## config.mk

```make
export PLATFORM = ihp-sg13g2
export DESIGN_NAME = mem_arb
export DESIGN_NICKNAME = d
export VERILOG_FILES = /design/src/rtl/mem_arb.sv
export SDC_FILE = /design/constraint.sdc
export NUM_CORES = 1
export LEC_CHECK = 0
export CELL_PAD_IN_SITES_DETAIL_PLACEMENT = 1
export CELL_PAD_IN_SITES_GLOBAL_PLACEMENT = 2
export CORE_ASPECT_RATIO = 1.5
export CORE_MARGIN = 20
export CORE_UTILIZATION = 40
export CTS_CLUSTER_SIZE = 8
export DETAILED_ROUTE_END_ITERATION = 6
export DONT_BUFFER_PORTS = 1
export HOLD_SLACK_MARGIN = 0.1
export PLACE_DENSITY = 0.95
export RECOVER_POWER = 50
export SLEW_MARGIN = 20
export SYNTH_ARGS = -nofsm -noshare
export SYNTH_HDL_FRONTEND = slang
export SYNTH_SLANG_ARGS = --single-unit
```

## constraint.sdc

```tcl
create_clock -name clk -period 2.3 [get_ports clk]
set_input_delay 0.46 -clock clk [delete_from_list [all_inputs] [get_ports clk]]
set_output_delay 0.46 -clock clk [all_outputs]
set_load 0.05 [all_outputs]
```

## src/rtl/mem_arb.sv

```systemverilog
// mem_arb: round-robin arbiter that lets the CPU memory port (requester 0)
// and the debug/loader port (requester 1) share one single-port synchronous
// memory. Each single-word access takes three cycles: IDLE (arbitrate and
// latch), ACC (drive the memory), ACK (return data and pulse ack).
module mem_arb #(
  parameter int AW = 32,
  parameter int DW = 32
) (
  input  logic          clk,
  input  logic          rst,
  input  logic          m0_req,
  input  logic          m0_we,
  input  logic [AW-1:0] m0_adr,
  input  logic [DW-1:0] m0_wdata,
  output logic [DW-1:0] m0_rdata,
  output logic          m0_ack,
  input  logic          m1_req,
  input  logic          m1_we,
  input  logic [AW-1:0] m1_adr,
  input  logic [DW-1:0] m1_wdata,
  output logic [DW-1:0] m1_rdata,
  output logic          m1_ack,
  output logic [AW-1:0] mem_adr,
  output logic          mem_we,
  output logic [DW-1:0] mem_wdata,
  input  logic [DW-1:0] mem_rdata,
  output logic          owner,
  output logic          busy
);

  typedef enum logic [1:0] {IDLE, ACC, ACK} state_t;

  state_t        state;
  state_t        state_nxt;
  logic          last;
  logic          owner_q;
  logic          lat_we;
  logic [AW-1:0] lat_adr;
  logic [DW-1:0] lat_wdata;
  logic          any_req;
  logic          winner;
  logic          ack_phase;

  assign any_req = m0_req | m1_req;

  // Pick the winner: a lone requester wins, a tie goes to whoever was not served last
  always_comb begin
    winner = 1'b0;
    if (m0_req && m1_req) begin
      winner = ~last;
    end else if (m1_req) begin
      winner = 1'b1;
    end
  end

  // Next-state logic: IDLE waits for a request, ACC and ACK each last one cycle
  always_comb begin
    state_nxt = state;
    case (state)
      IDLE:    if (any_req) state_nxt = ACC;
      ACC:     state_nxt = ACK;
      ACK:     state_nxt = IDLE;
      default: state_nxt = IDLE;
    endcase
  end

  // State register
  always_ff @(posedge clk) begin
    if (rst) begin
      state <= IDLE;
    end else begin
      state <= state_nxt;
    end
  end

  // Latch the winning request in IDLE so later input changes cannot disturb the access
  always_ff @(posedge clk) begin
    if (rst) begin
      last      <= 1'b1;
      owner_q   <= 1'b0;
      lat_we    <= 1'b0;
      lat_adr   <= '0;
      lat_wdata <= '0;
    end else begin
      case (state)
        IDLE: begin
          if (any_req) begin
            owner_q   <= winner;
            lat_we    <= winner ? m1_we    : m0_we;
            lat_adr   <= winner ? m1_adr   : m0_adr;
            lat_wdata <= winner ? m1_wdata : m0_wdata;
          end
        end
        ACK: begin
          last    <= owner_q;
          owner_q <= 1'b0;
        end
        default: ;
      endcase
    end
  end

  // A reset landing in ACC or ACK must neither write memory nor acknowledge
  assign ack_phase = (state == ACK) && !rst;

  assign mem_adr   = lat_adr;
  assign mem_wdata = lat_wdata;
  assign mem_we    = (state == ACC) && lat_we && !rst;

  assign m0_ack    = ack_phase && !owner_q;
  assign m1_ack    = ack_phase &&  owner_q;
  assign m0_rdata  = m0_ack ? mem_rdata : '0;
  assign m1_rdata  = m1_ack ? mem_rdata : '0;

  assign owner     = owner_q;
  assign busy      = (state != IDLE);

endmodule

```

==> results of run 1 <==
[worst max-delay path, delay by kind of cell (launching register included)]
kind	cells	cell delay, ns
simple gates	3	0.64
buf+inv	5	0.62
flops	1	0.20
[state kept, by name, indices dropped and copies added (netlist names)]
signal / cells
mem_wdata: 32
state: 2
lat_we: 1
owner: 1
mem_adr: 32
last: 1
[path summary, 6_finish.rpt]
path | startpoint | endpoint | slack [ns] | cells past startpoint
setup reg to reg | state[1] | mem_wdata[15] | 0.86 | 7
setup / recovery | state[0] | m0_rdata[26] | 0.09 | 8
hold reg to reg | state[1] | state[1] | 0.32 | 1
hold / removal | rst | state[1] | 0.24 | 1
[cell type report]
type | instances | area [um2]
multi-input cells | 340 | 3839
tie cells | 69 | 500.8
flip-flops and latches | 69 | 3380
repair buffers | 95 | 762.0
clock inverters | 11 | 59.88
fillers | 1467 | 10860
inverters | 70 | 381.0
clock buffers | 17 | 749.3
[cell families (layout without fill, tap and decap cells)]
logic type,after synthesis,count (layout)
muxes,1,1
AOI/OAI and AO/OA,198,198
buffers and inverters,143,193
and+or+nand+nor,141,141
other,1,69
DFF,69,69
[synth_stat cells]
library cell	n
nor3_2	2
buf_1	17
inv_2	1
nor3_1	1
and2_1	131
nor2_2	1
nand3_1	1
buf_8	11
a21oi_1	1
buf_4	11
dfrbpq_1	69
o21ai_1	67
nand2b_2	1
tiehi	1
mux2_2	1
inv_4	1
or2_1	1
a221oi_1	130
inv_1	68
nand2_2	1
nor2_1	2
buf_2	34
[through the flow]
step           total power [mW]  instances  cell area (um2)  TNS [ns]
2_1_floorplan             2.384        621             8943         0
3_3_place_gp              2.454        639             8798         0
3_5_place_dp              2.472        639             8798  -0.03167
4_1_cts                   3.993        668             9645         0
5_1_grt                   4.104        671             9673         0
6_report                  3.959        671             9673         0
[power by group through the flow]
stage | clock [mW] | sequential [mW] | combinational (mW)
3_5_place_dp | 0 | 2.07 | 0.400
3_3_place_gp | 0 | 2.07 | 0.385
5_1_grt | 1.58 | 2.07 | 0.457
4_1_cts | 1.53 | 2.06 | 0.405
2_1_floorplan | 0 | 2.03 | 0.351
6_report | 1.50 | 2.05 | 0.409
[layer usage]
layer,up-vias,share of wire (%),track usage (%)
Metal1,2230,-,-
Metal2,2188,50,25.86
Metal3,184,45,15.46
Metal4,0,5.3,0.9194
Metal5,-,0,0
[what timing repair did]
item,in CTS,in global routing
pin swaps,4,2
cloned,0,0
resized for setup,17,5
endpoints found under the setup margin,18,18
setup buffers,1,3
==> qor.txt, run 1 <==
Worst EP required: 1.84 ns
Tot GR Track Use: 10.22%
Clock power frac: 37.8%
DRC: 0
Slew HR: 81.63%
total wire length: 26460 um
switching power: 0.9710 mW
routed via count: 4602
fin crit period: 2.210 ns
Reg clk slew, reported paths: 0.03 ns
Routed Antenna Nets: 0
post-synthesis mux area share: 0.2362%
Comb power frac: 10.3%
initial drt markers: 252
vias in the first global route: 4629
Seq/Total Area, Yosys: 40.00%
Yosys top cell area share: 40.00%
WS Path Type: register to output port
CP Capture Type: output port
Worst setup SP type: register
status: complete, but fails checks
Compound-Gate Fraction of Synth Area: 29.63%
most frequent CP cell: buf_4
worst-skew pair later-pin latency: 0.29 ns
RSZ-0062 raised after global routing: no
pre-CTS WS: -0.01174 ns
Cell variety after synth: 22
largest net degree at the start of global routing: 72
violated checks: fanout limit
dpl hpwl: 21940 um
Port Buf Inserts: 0
CP peak stage delay: 0.39 ns
DR WL/cell: 39.43 um
post-synthesis simple-gate area fraction: 15.37%
XOR/XNOR share of the synthesized area: 0%
internal power: 2.988 mW
Fin Hold WS: 0.2381 ns
Switching Share: 24.52%
Final Hold Viols: 0
main combinational cell family by area after synthesis: compound AO/OA/AOI/OAI gates
GRT overflow: 0
largest area contributor in the netlist: dfrbpq_1
worst path cell trace: nand2b_2 > nor3_2 > buf_2 > buf_4 > buf_4 > buf_4 > and2_1 > buf_8
Core ar.: 20530 um2
Fmax: 0.4526 GHz
CP max FO: 8
DRT Pass-1 Iters: 4
FP Rows: 46
Layout Utilization: 47.11%
cts bufs inserted: 17
number of nets in the layout: 828
commonest non-fill, non-tap cell in the layout: a221oi_1
CTS root buf: buf_8
Finish-stage setup viols: 0
Sink Count: 69
HP Class: input pin to register
cell count after synthesis: 553
Max VDD drop: 14.73 mV
Leak: 661.5 nW
cts hold-fix bufs: 0
GPL Wtd Cong: 0.7946
Metal2 Wirelength: 13170 um
Final Skew: 0.005964 ns
synthesized area: 8450 um2
die area: 34590 um2
arrival time worst endpoint: 1.75 ns
P per Cell Area: 409.3 nW/um2
Worst Max-Slew Pin Slew: 0.4605 ns
share of power burned in registers: 51.9%
Die Y: 218.0 um
worst setup margin: 0.09035 ns
most frequent cells in the layout: a221oi_1 (130), and2_1 (118), buf_1 (83), inv_1 (81)
htree depth: 4
final worst path period share: 96.07%
Starting Density: 41.15%
Die W: 158.7 um
count of state elements after synthesis: 69
Slowest cell on crit path: nor3_2
DR vias/cell: 6.858
first-pass GRT wire length: 39040 um
tap cell count: 0
syn avg cell area: 15.28 um2
synth top area cells: dfrbpq_1 (40%), a221oi_1 (22%), and2_1 (14%), o21ai_1 (7.2%), inv_1 (4.4%)
CTS tree: done
P&R area growth vs syn: 14.47%
total of max-cap violations: 0
synth warn: 1
max-fanout violation count: 1
initial antenna violation count: 0
Inserted Diodes: 0
fraction of layout cells with a size suffix above 1: 6.855%
CTS max path bufs: 2
Ports: 299
DR WL Metal3: 11880 um
final slew viol count: 0
DR WL Metal4: 1410 um
(Power assumes the default switching activity.)
==> run 2: changes to the inputs <==
Settings changed: BUFFER_PORTS_ARGS from default to -buffer_cell sg13g2_buf_2, CORE_UTILIZATION 40 to 29, DONT_BUFFER_PORTS 1 to default.
==> run 2 against run 1 <==
Effect of this change: the flow still finishes with violations (fanout limit); sequential power is 11% lower; clock power barely moved; core utilization fell by 3.9 points; maximum frequency is 13% higher; highest routed layer unchanged.
==> qor.txt, run 2 (synthesis gave the netlist of run 1 again) <==
number of nets in the layout: 1140 (+38%)
DR vias/cell: 5.612 (-18%)
routed via count: 5517 (+20%)
WS Path Type: register to output port
CTS resizes: 0 (-17)
vias in the first global route: 5574 (+20%)
CP max FO: 8 (unchanged)
FF-to-FF Start: last
DR WL/cell: 31.63 um (-20%)
CTS max path bufs: 2 (unchanged)
CP bufs+invs: 3 (-2)
Leak: 972.3 nW (+47%)
worst-skew pair later-pin latency: 0.30 ns (about the same)
Reg clk slew, reported paths: 0.03 ns (about the same)
Metal2 Use GR: 24.24% (-1.6 points)
status: complete, but fails checks
die area: 44670 um2 (+29%)
arrival time worst endpoint: 1.50 ns (-0.25 ns)
Starting Density: 29.74% (-11 points)
Sink Count: 69 (unchanged)
largest net degree at the start of global routing: 17 (-76%)
gr busiest metal: Metal2
FF-to-FF setup slack: 0.98 ns (+0.12 ns)
DR WL Metal3: 13500 um (+14%)
DRT Pass-1 Iters: 5 (+1)
first-pass GRT wire length: 44280 um (+13%)
DRC: 0 (unchanged)
Fmax: 0.5110 GHz (+13%)
Slew HR: 88.85% (+7.2 points)
GPL Wtd Cong: 0.5669 (-29%)
worst path cell trace: nand2b_1 > nor3_2 > buf_1 > buf_1 > and2_1 > buf_2
fin crit period: 1.957 ns (-0.2528 ns)
dpl hpwl: 26510 um (+21%)
tap cell count: 0 (unchanged)
Finish-stage setup viols: 0 (unchanged)
final worst path period share: 85.08% (-11 points)
initial drt markers: 413 (+64%)
most frequent cells in the layout: buf_2 (235), buf_1 (170), and2_1 (131), a221oi_1 (130), inv_1 (80)
Setup Buffers After CTS: 0 (-1)
Die Y: 249.1 um (+14%)
Ports: 299 (unchanged)
commonest non-fill, non-tap cell in the layout: buf_2
P&R area growth vs syn: 45.35%
GRT overflow: 0 (unchanged)
Crit path max-delay family: buffers and inverters
critical path depth in cells: 6 (-2)
worst-case reg-to-reg path depth: 5 (-2)
total negative setup slack: 0 ns (unchanged)
max-fanout violation count: 1 (unchanged)
Inst Count DP: 955 (+49%)
Die W: 179.4 um (+13%)
Worst Max-Slew Pin Slew: 0.2797 ns (-0.1808 ns)
DR WL Metal4: 817 um (-42%)
violated checks: fanout limit
CP peak stage delay: 0.22 ns (-0.17 ns)
hold path depth: 2 (+1)
most frequent CP cell: buf_1
Worst EP required: 1.84 ns (about the same)
Max VDD drop: 6.095 mV (-59%)
HP Class: register to register
CTS tree: done
Final Skew: 0.009787 ns (+0.003822 ns)
total of max-cap violations: 0 (unchanged)
cts hold-fix bufs: 0 (unchanged)
RSZ-0062 raised after global routing: no
Core ar.: 28410 um2 (+38%)
FP Rows: 54 (+17%)
fraction of layout cells with a size suffix above 1: 26.35% (+19 points)
GR Layer Usage Metal4: 0.01990% (-0.90 points)
Worst setup SP type: register
CP startpoint: state[1]
Port Buf Inserts: 298 (+298)
Inserted Diodes: 0 (unchanged)
initial antenna violation count: 0 (unchanged)
CP Capture Type: output port
htree depth: 4 (unchanged)
P per Cell Area: 339.1 nW/um2 (-17%)
cts bufs inserted: 17 (unchanged)
Tot GR Track Use: 9.164% (-1.1 points)
Final Hold Viols: 0 (unchanged)
Slowest cell on crit path: dfrbpq_1
CTS root buf: buf_8
Metal2 Wirelength: 16780 um (+27%)
Metal3 global-route usage: 13.46% (-2.0 points)
total wire length: 31090 um (+18%)
final slew viol count: 0 (unchanged)
Routed Antenna Nets: 0 (unchanged)
fillcell total: 2201 (+50%)
non-filler cells, final: 983 (+46%)
worst hold start: mem_adr[19]
[run 2: cell types whose count changed in the layout (fill, tap and decap cells not counted), sizes merged]
cell  before  now
buf      112  424
[run 2: power by group]
part / internal (mW) / total [mW] / switching, mW
combinational: 0.263 / 0.825 / 0.562
sequential: 1.78 / 1.82 / 0.0401
clock: 1.05 / 1.52 / 0.461
total: 3.10 / 4.17 / 1.06
[run 2: final timing paths]
| path | endpoint |
|---|---|
| hold reg to reg | mem_adr[19] |
| setup / recovery | m1_rdata[2] |
| setup reg to reg | mem_adr[25] |
| hold / removal | mem_adr[19] |
[run 2: layout make-up]
type	count	area (um2)	share of cell area, %
inverters	70	382.8	3.117
multi-input cells	340	3814	31.05
flip-flops and latches	69	3380	27.52
clock buffers	17	749.3	6.101
clock inverters	11	59.88	0.4875
tie cells	69	500.8	4.077
repair buffers	407	3395	27.64
[run 2: through the flow]
step,util [%],total power [mW],hold slack (ns),area [um2],worst slack (ns)
after floorplan,-,2.384,0.2808,8943,0.6752
after global placement,40.93,2.688,0.2926,11630,0.5480
after detailed placement,40.93,2.701,0.2961,11630,0.5048
after CTS,43.77,4.246,0.3065,12440,0.3789
after global routing,43.22,4.349,0.2917,12280,0.2240
final,43.22,4.165,0.3000,12280,0.3431
[run 2: worst register-to-register path: cells and delay by family, from the launching register on]
kind,cells,stage delay (ns)
DFF,1,0.20
buffers and inverters,2,0.50
and+or+nand+nor,1,0.26
AOI/OAI and AO/OA,2,0.23
[run 2: layer usage]
layer	vias to the layer above	part of all wire, %
Metal5	-	0
Metal4	0	2.6
Metal3	137	43
Metal2	2536	54
Metal1	2844	-
==> run 3: changes to the inputs <==
Settings changed: REMOVE_ABC_BUFFERS from default to 1.
==> run 3 against run 2 <==
Effect of this change: final cell count fell by 0.51%; highest routed layer is now Metal5; hold slack worse by 0.0049 ns; cell area decreased by 0.12%; the flow still finishes with violations (fanout limit).
==> qor.txt, run 3 (synthesis gave the netlist of run 1 again) <==
CTS max path bufs: 2 (unchanged)
gr busiest metal: Metal2
FP Rows: 54 (unchanged)
placed inst area: 11600 um2 (-0.25%)
routed via count: 5496 (-0.38%)
CTS root buf: buf_8
worst-skew pair later-pin latency: 0.29 ns (about the same)
Starting Density: 29.74% (unchanged)
fraction of layout cells with a size suffix above 1: 26.69% (+0.34 points)
Final Hold Viols: 0 (unchanged)
initial antenna violation count: 0 (unchanged)
final worst path period share: 82.62% (-2.5 points)
GPL Wtd Cong: 0.5513 (-2.8%)
CTS resizes: 0 (unchanged)
GR Layer Usage Metal4: 0.08956% (+0.070 points)
Sink Count: 69 (unchanged)
GRT overflow: 0 (unchanged)
Worst Max-Slew Pin Slew: 0.2839 ns (+0.004265 ns)
P per Cell Area: 339.5 nW/um2 (+0.10%)
Port Buf Inserts: 298 (unchanged)
largest net degree at the start of global routing: 17 (unchanged)
die area: 44670 um2 (unchanged)
Fmax: 0.5263 GHz (+3.0%)
htree depth: 4 (unchanged)
violated checks: fanout limit
FF-to-FF setup slack: 0.84 ns (-0.14 ns)
Leak: 979.5 nW (+0.74%)
CTS tree: done
Setup Buffers After CTS: 0 (unchanged)
total of max-cap violations: 0 (unchanged)
CP Capture Type: output port
WS Path Type: register to output port
HP Class: register to register
cts bufs inserted: 17 (unchanged)
Final Skew: 0.004980 ns (-0.004807 ns)
hold path depth: 2 (unchanged)
worst-case reg-to-reg path depth: 7 (+2)
Ports: 299 (unchanged)
final slew viol count: 0 (unchanged)
Worst EP required: 1.84 ns (about the same)
vias in the first global route: 5606 (+0.57%)
Tot GR Track Use: 8.856% (-0.31 points)
Inst Count DP: 950 (-0.52%)
Routed Antenna Nets: 0 (unchanged)
max-fanout violation count: 1 (unchanged)
dpl hpwl: 26040 um (-1.8%)
arrival time worst endpoint: 1.44 ns (-0.06 ns)
Reg clk slew, reported paths: 0.03 ns (about the same)
tap cell count: 0 (unchanged)
first-pass GRT wire length: 43370 um (-2.1%)
Core ar.: 28410 um2 (unchanged)
Metal3 global-route usage: 13.31% (-0.15 points)
fin crit period: 1.900 ns (-0.05663 ns)
Metal2 Use GR: 22.98% (-1.3 points)
finished layout cell area: 12270 um2 (-0.12%)
DRT Pass-1 Iters: 5 (unchanged)
initial drt markers: 379 (-8.2%)
number of nets in the layout: 1135 (-0.44%)
cts hold-fix bufs: 0 (unchanged)
Inserted Diodes: 0 (unchanged)
commonest non-fill, non-tap cell in the layout: buf_2
DR WL/cell: 31.07 um (-1.8%)
Max VDD drop: 5.917 mV (-2.9%)
RSZ-0062 raised after global routing: no
total wire length: 30390 um (-2.3%)
CP max FO: 8 (unchanged)
Slew HR: 88.68% (-0.17 points)
most frequent cells in the layout: buf_2 (234), buf_1 (166), and2_1 (131), a221oi_1 (130), inv_1 (79)
status: complete, but fails checks
P&R area growth vs syn: 45.18%
Die Y: 249.1 um (unchanged)
DRC: 0 (unchanged)
Die W: 179.4 um (unchanged)
Finish-stage setup viols: 0 (unchanged)
Worst setup SP type: register
non-filler cells, final: 978 (-0.51%)
DR vias/cell: 5.620 (+0.13%)
run 3: changes by cell type in the layout (fill, tap and decap cells not counted), sizes merged:
| cell | change |
|---|---|
| buf | -5 |
run 3: cell type report:
type	count	area, um2
Fill cell	2168	16150
Multi-Input combinational cell	340	3823
Sequential cell	69	3380
Timing Repair Buffer	402	3366
Clock buffer	17	749.3
Tie cell	69	500.8
Inverter	70	388.3
Clock inverter	11	59.88
run 3: layer usage:
metal,vias up,wire length (um)
Metal1,2832,-
Metal2,2544,16120
Metal5,-,10
Metal3,118,13420
Metal4,2,838
run 3: worst paths after layout:
check,start,endpoint
worst max-delay path,state[0],m1_rdata[15]
worst min-delay path,mem_adr[5],mem_adr[5]
worst max register to register,last,lat_we
worst min register to register,mem_adr[5],mem_adr[5]
run 3: through the flow:
| stage | total power, mW | setup TNS, ns | hold WS [ns] | utilization, % | worst slack, ns |
|---|---|---|---|---|---|
| floorplan | 2.314 | -8.245 | 0.2731 | - | -0.1269 |
| global placement | 2.686 | 0 | 0.2901 | 40.80 | 0.5526 |
| detailed placement | 2.700 | 0 | 0.2937 | 40.82 | 0.4918 |
| CTS | 4.233 | 0 | 0.3031 | 43.67 | 0.3875 |
| global route | 4.323 | 0 | 0.3210 | 43.17 | 0.2625 |
| finish | 4.164 | 0 | 0.2950 | 43.17 | 0.3998 |
run 3: report_power, final:
group          switching [mW]  total, mW  internal [mW]
clock network           0.462       1.52           1.05
registers              0.0408       1.82           1.78
logic                   0.560      0.824          0.264
total                    1.06       4.16           3.10
run 3: worst max-delay path, cell delays in order, from the launching register on:
cell      delay (ns)
dfrbpq_1        0.20
nand2b_2        0.15
nor3_2          0.18
buf_2           0.17
buf_1           0.17
and2_1          0.13
buf_2           0.15
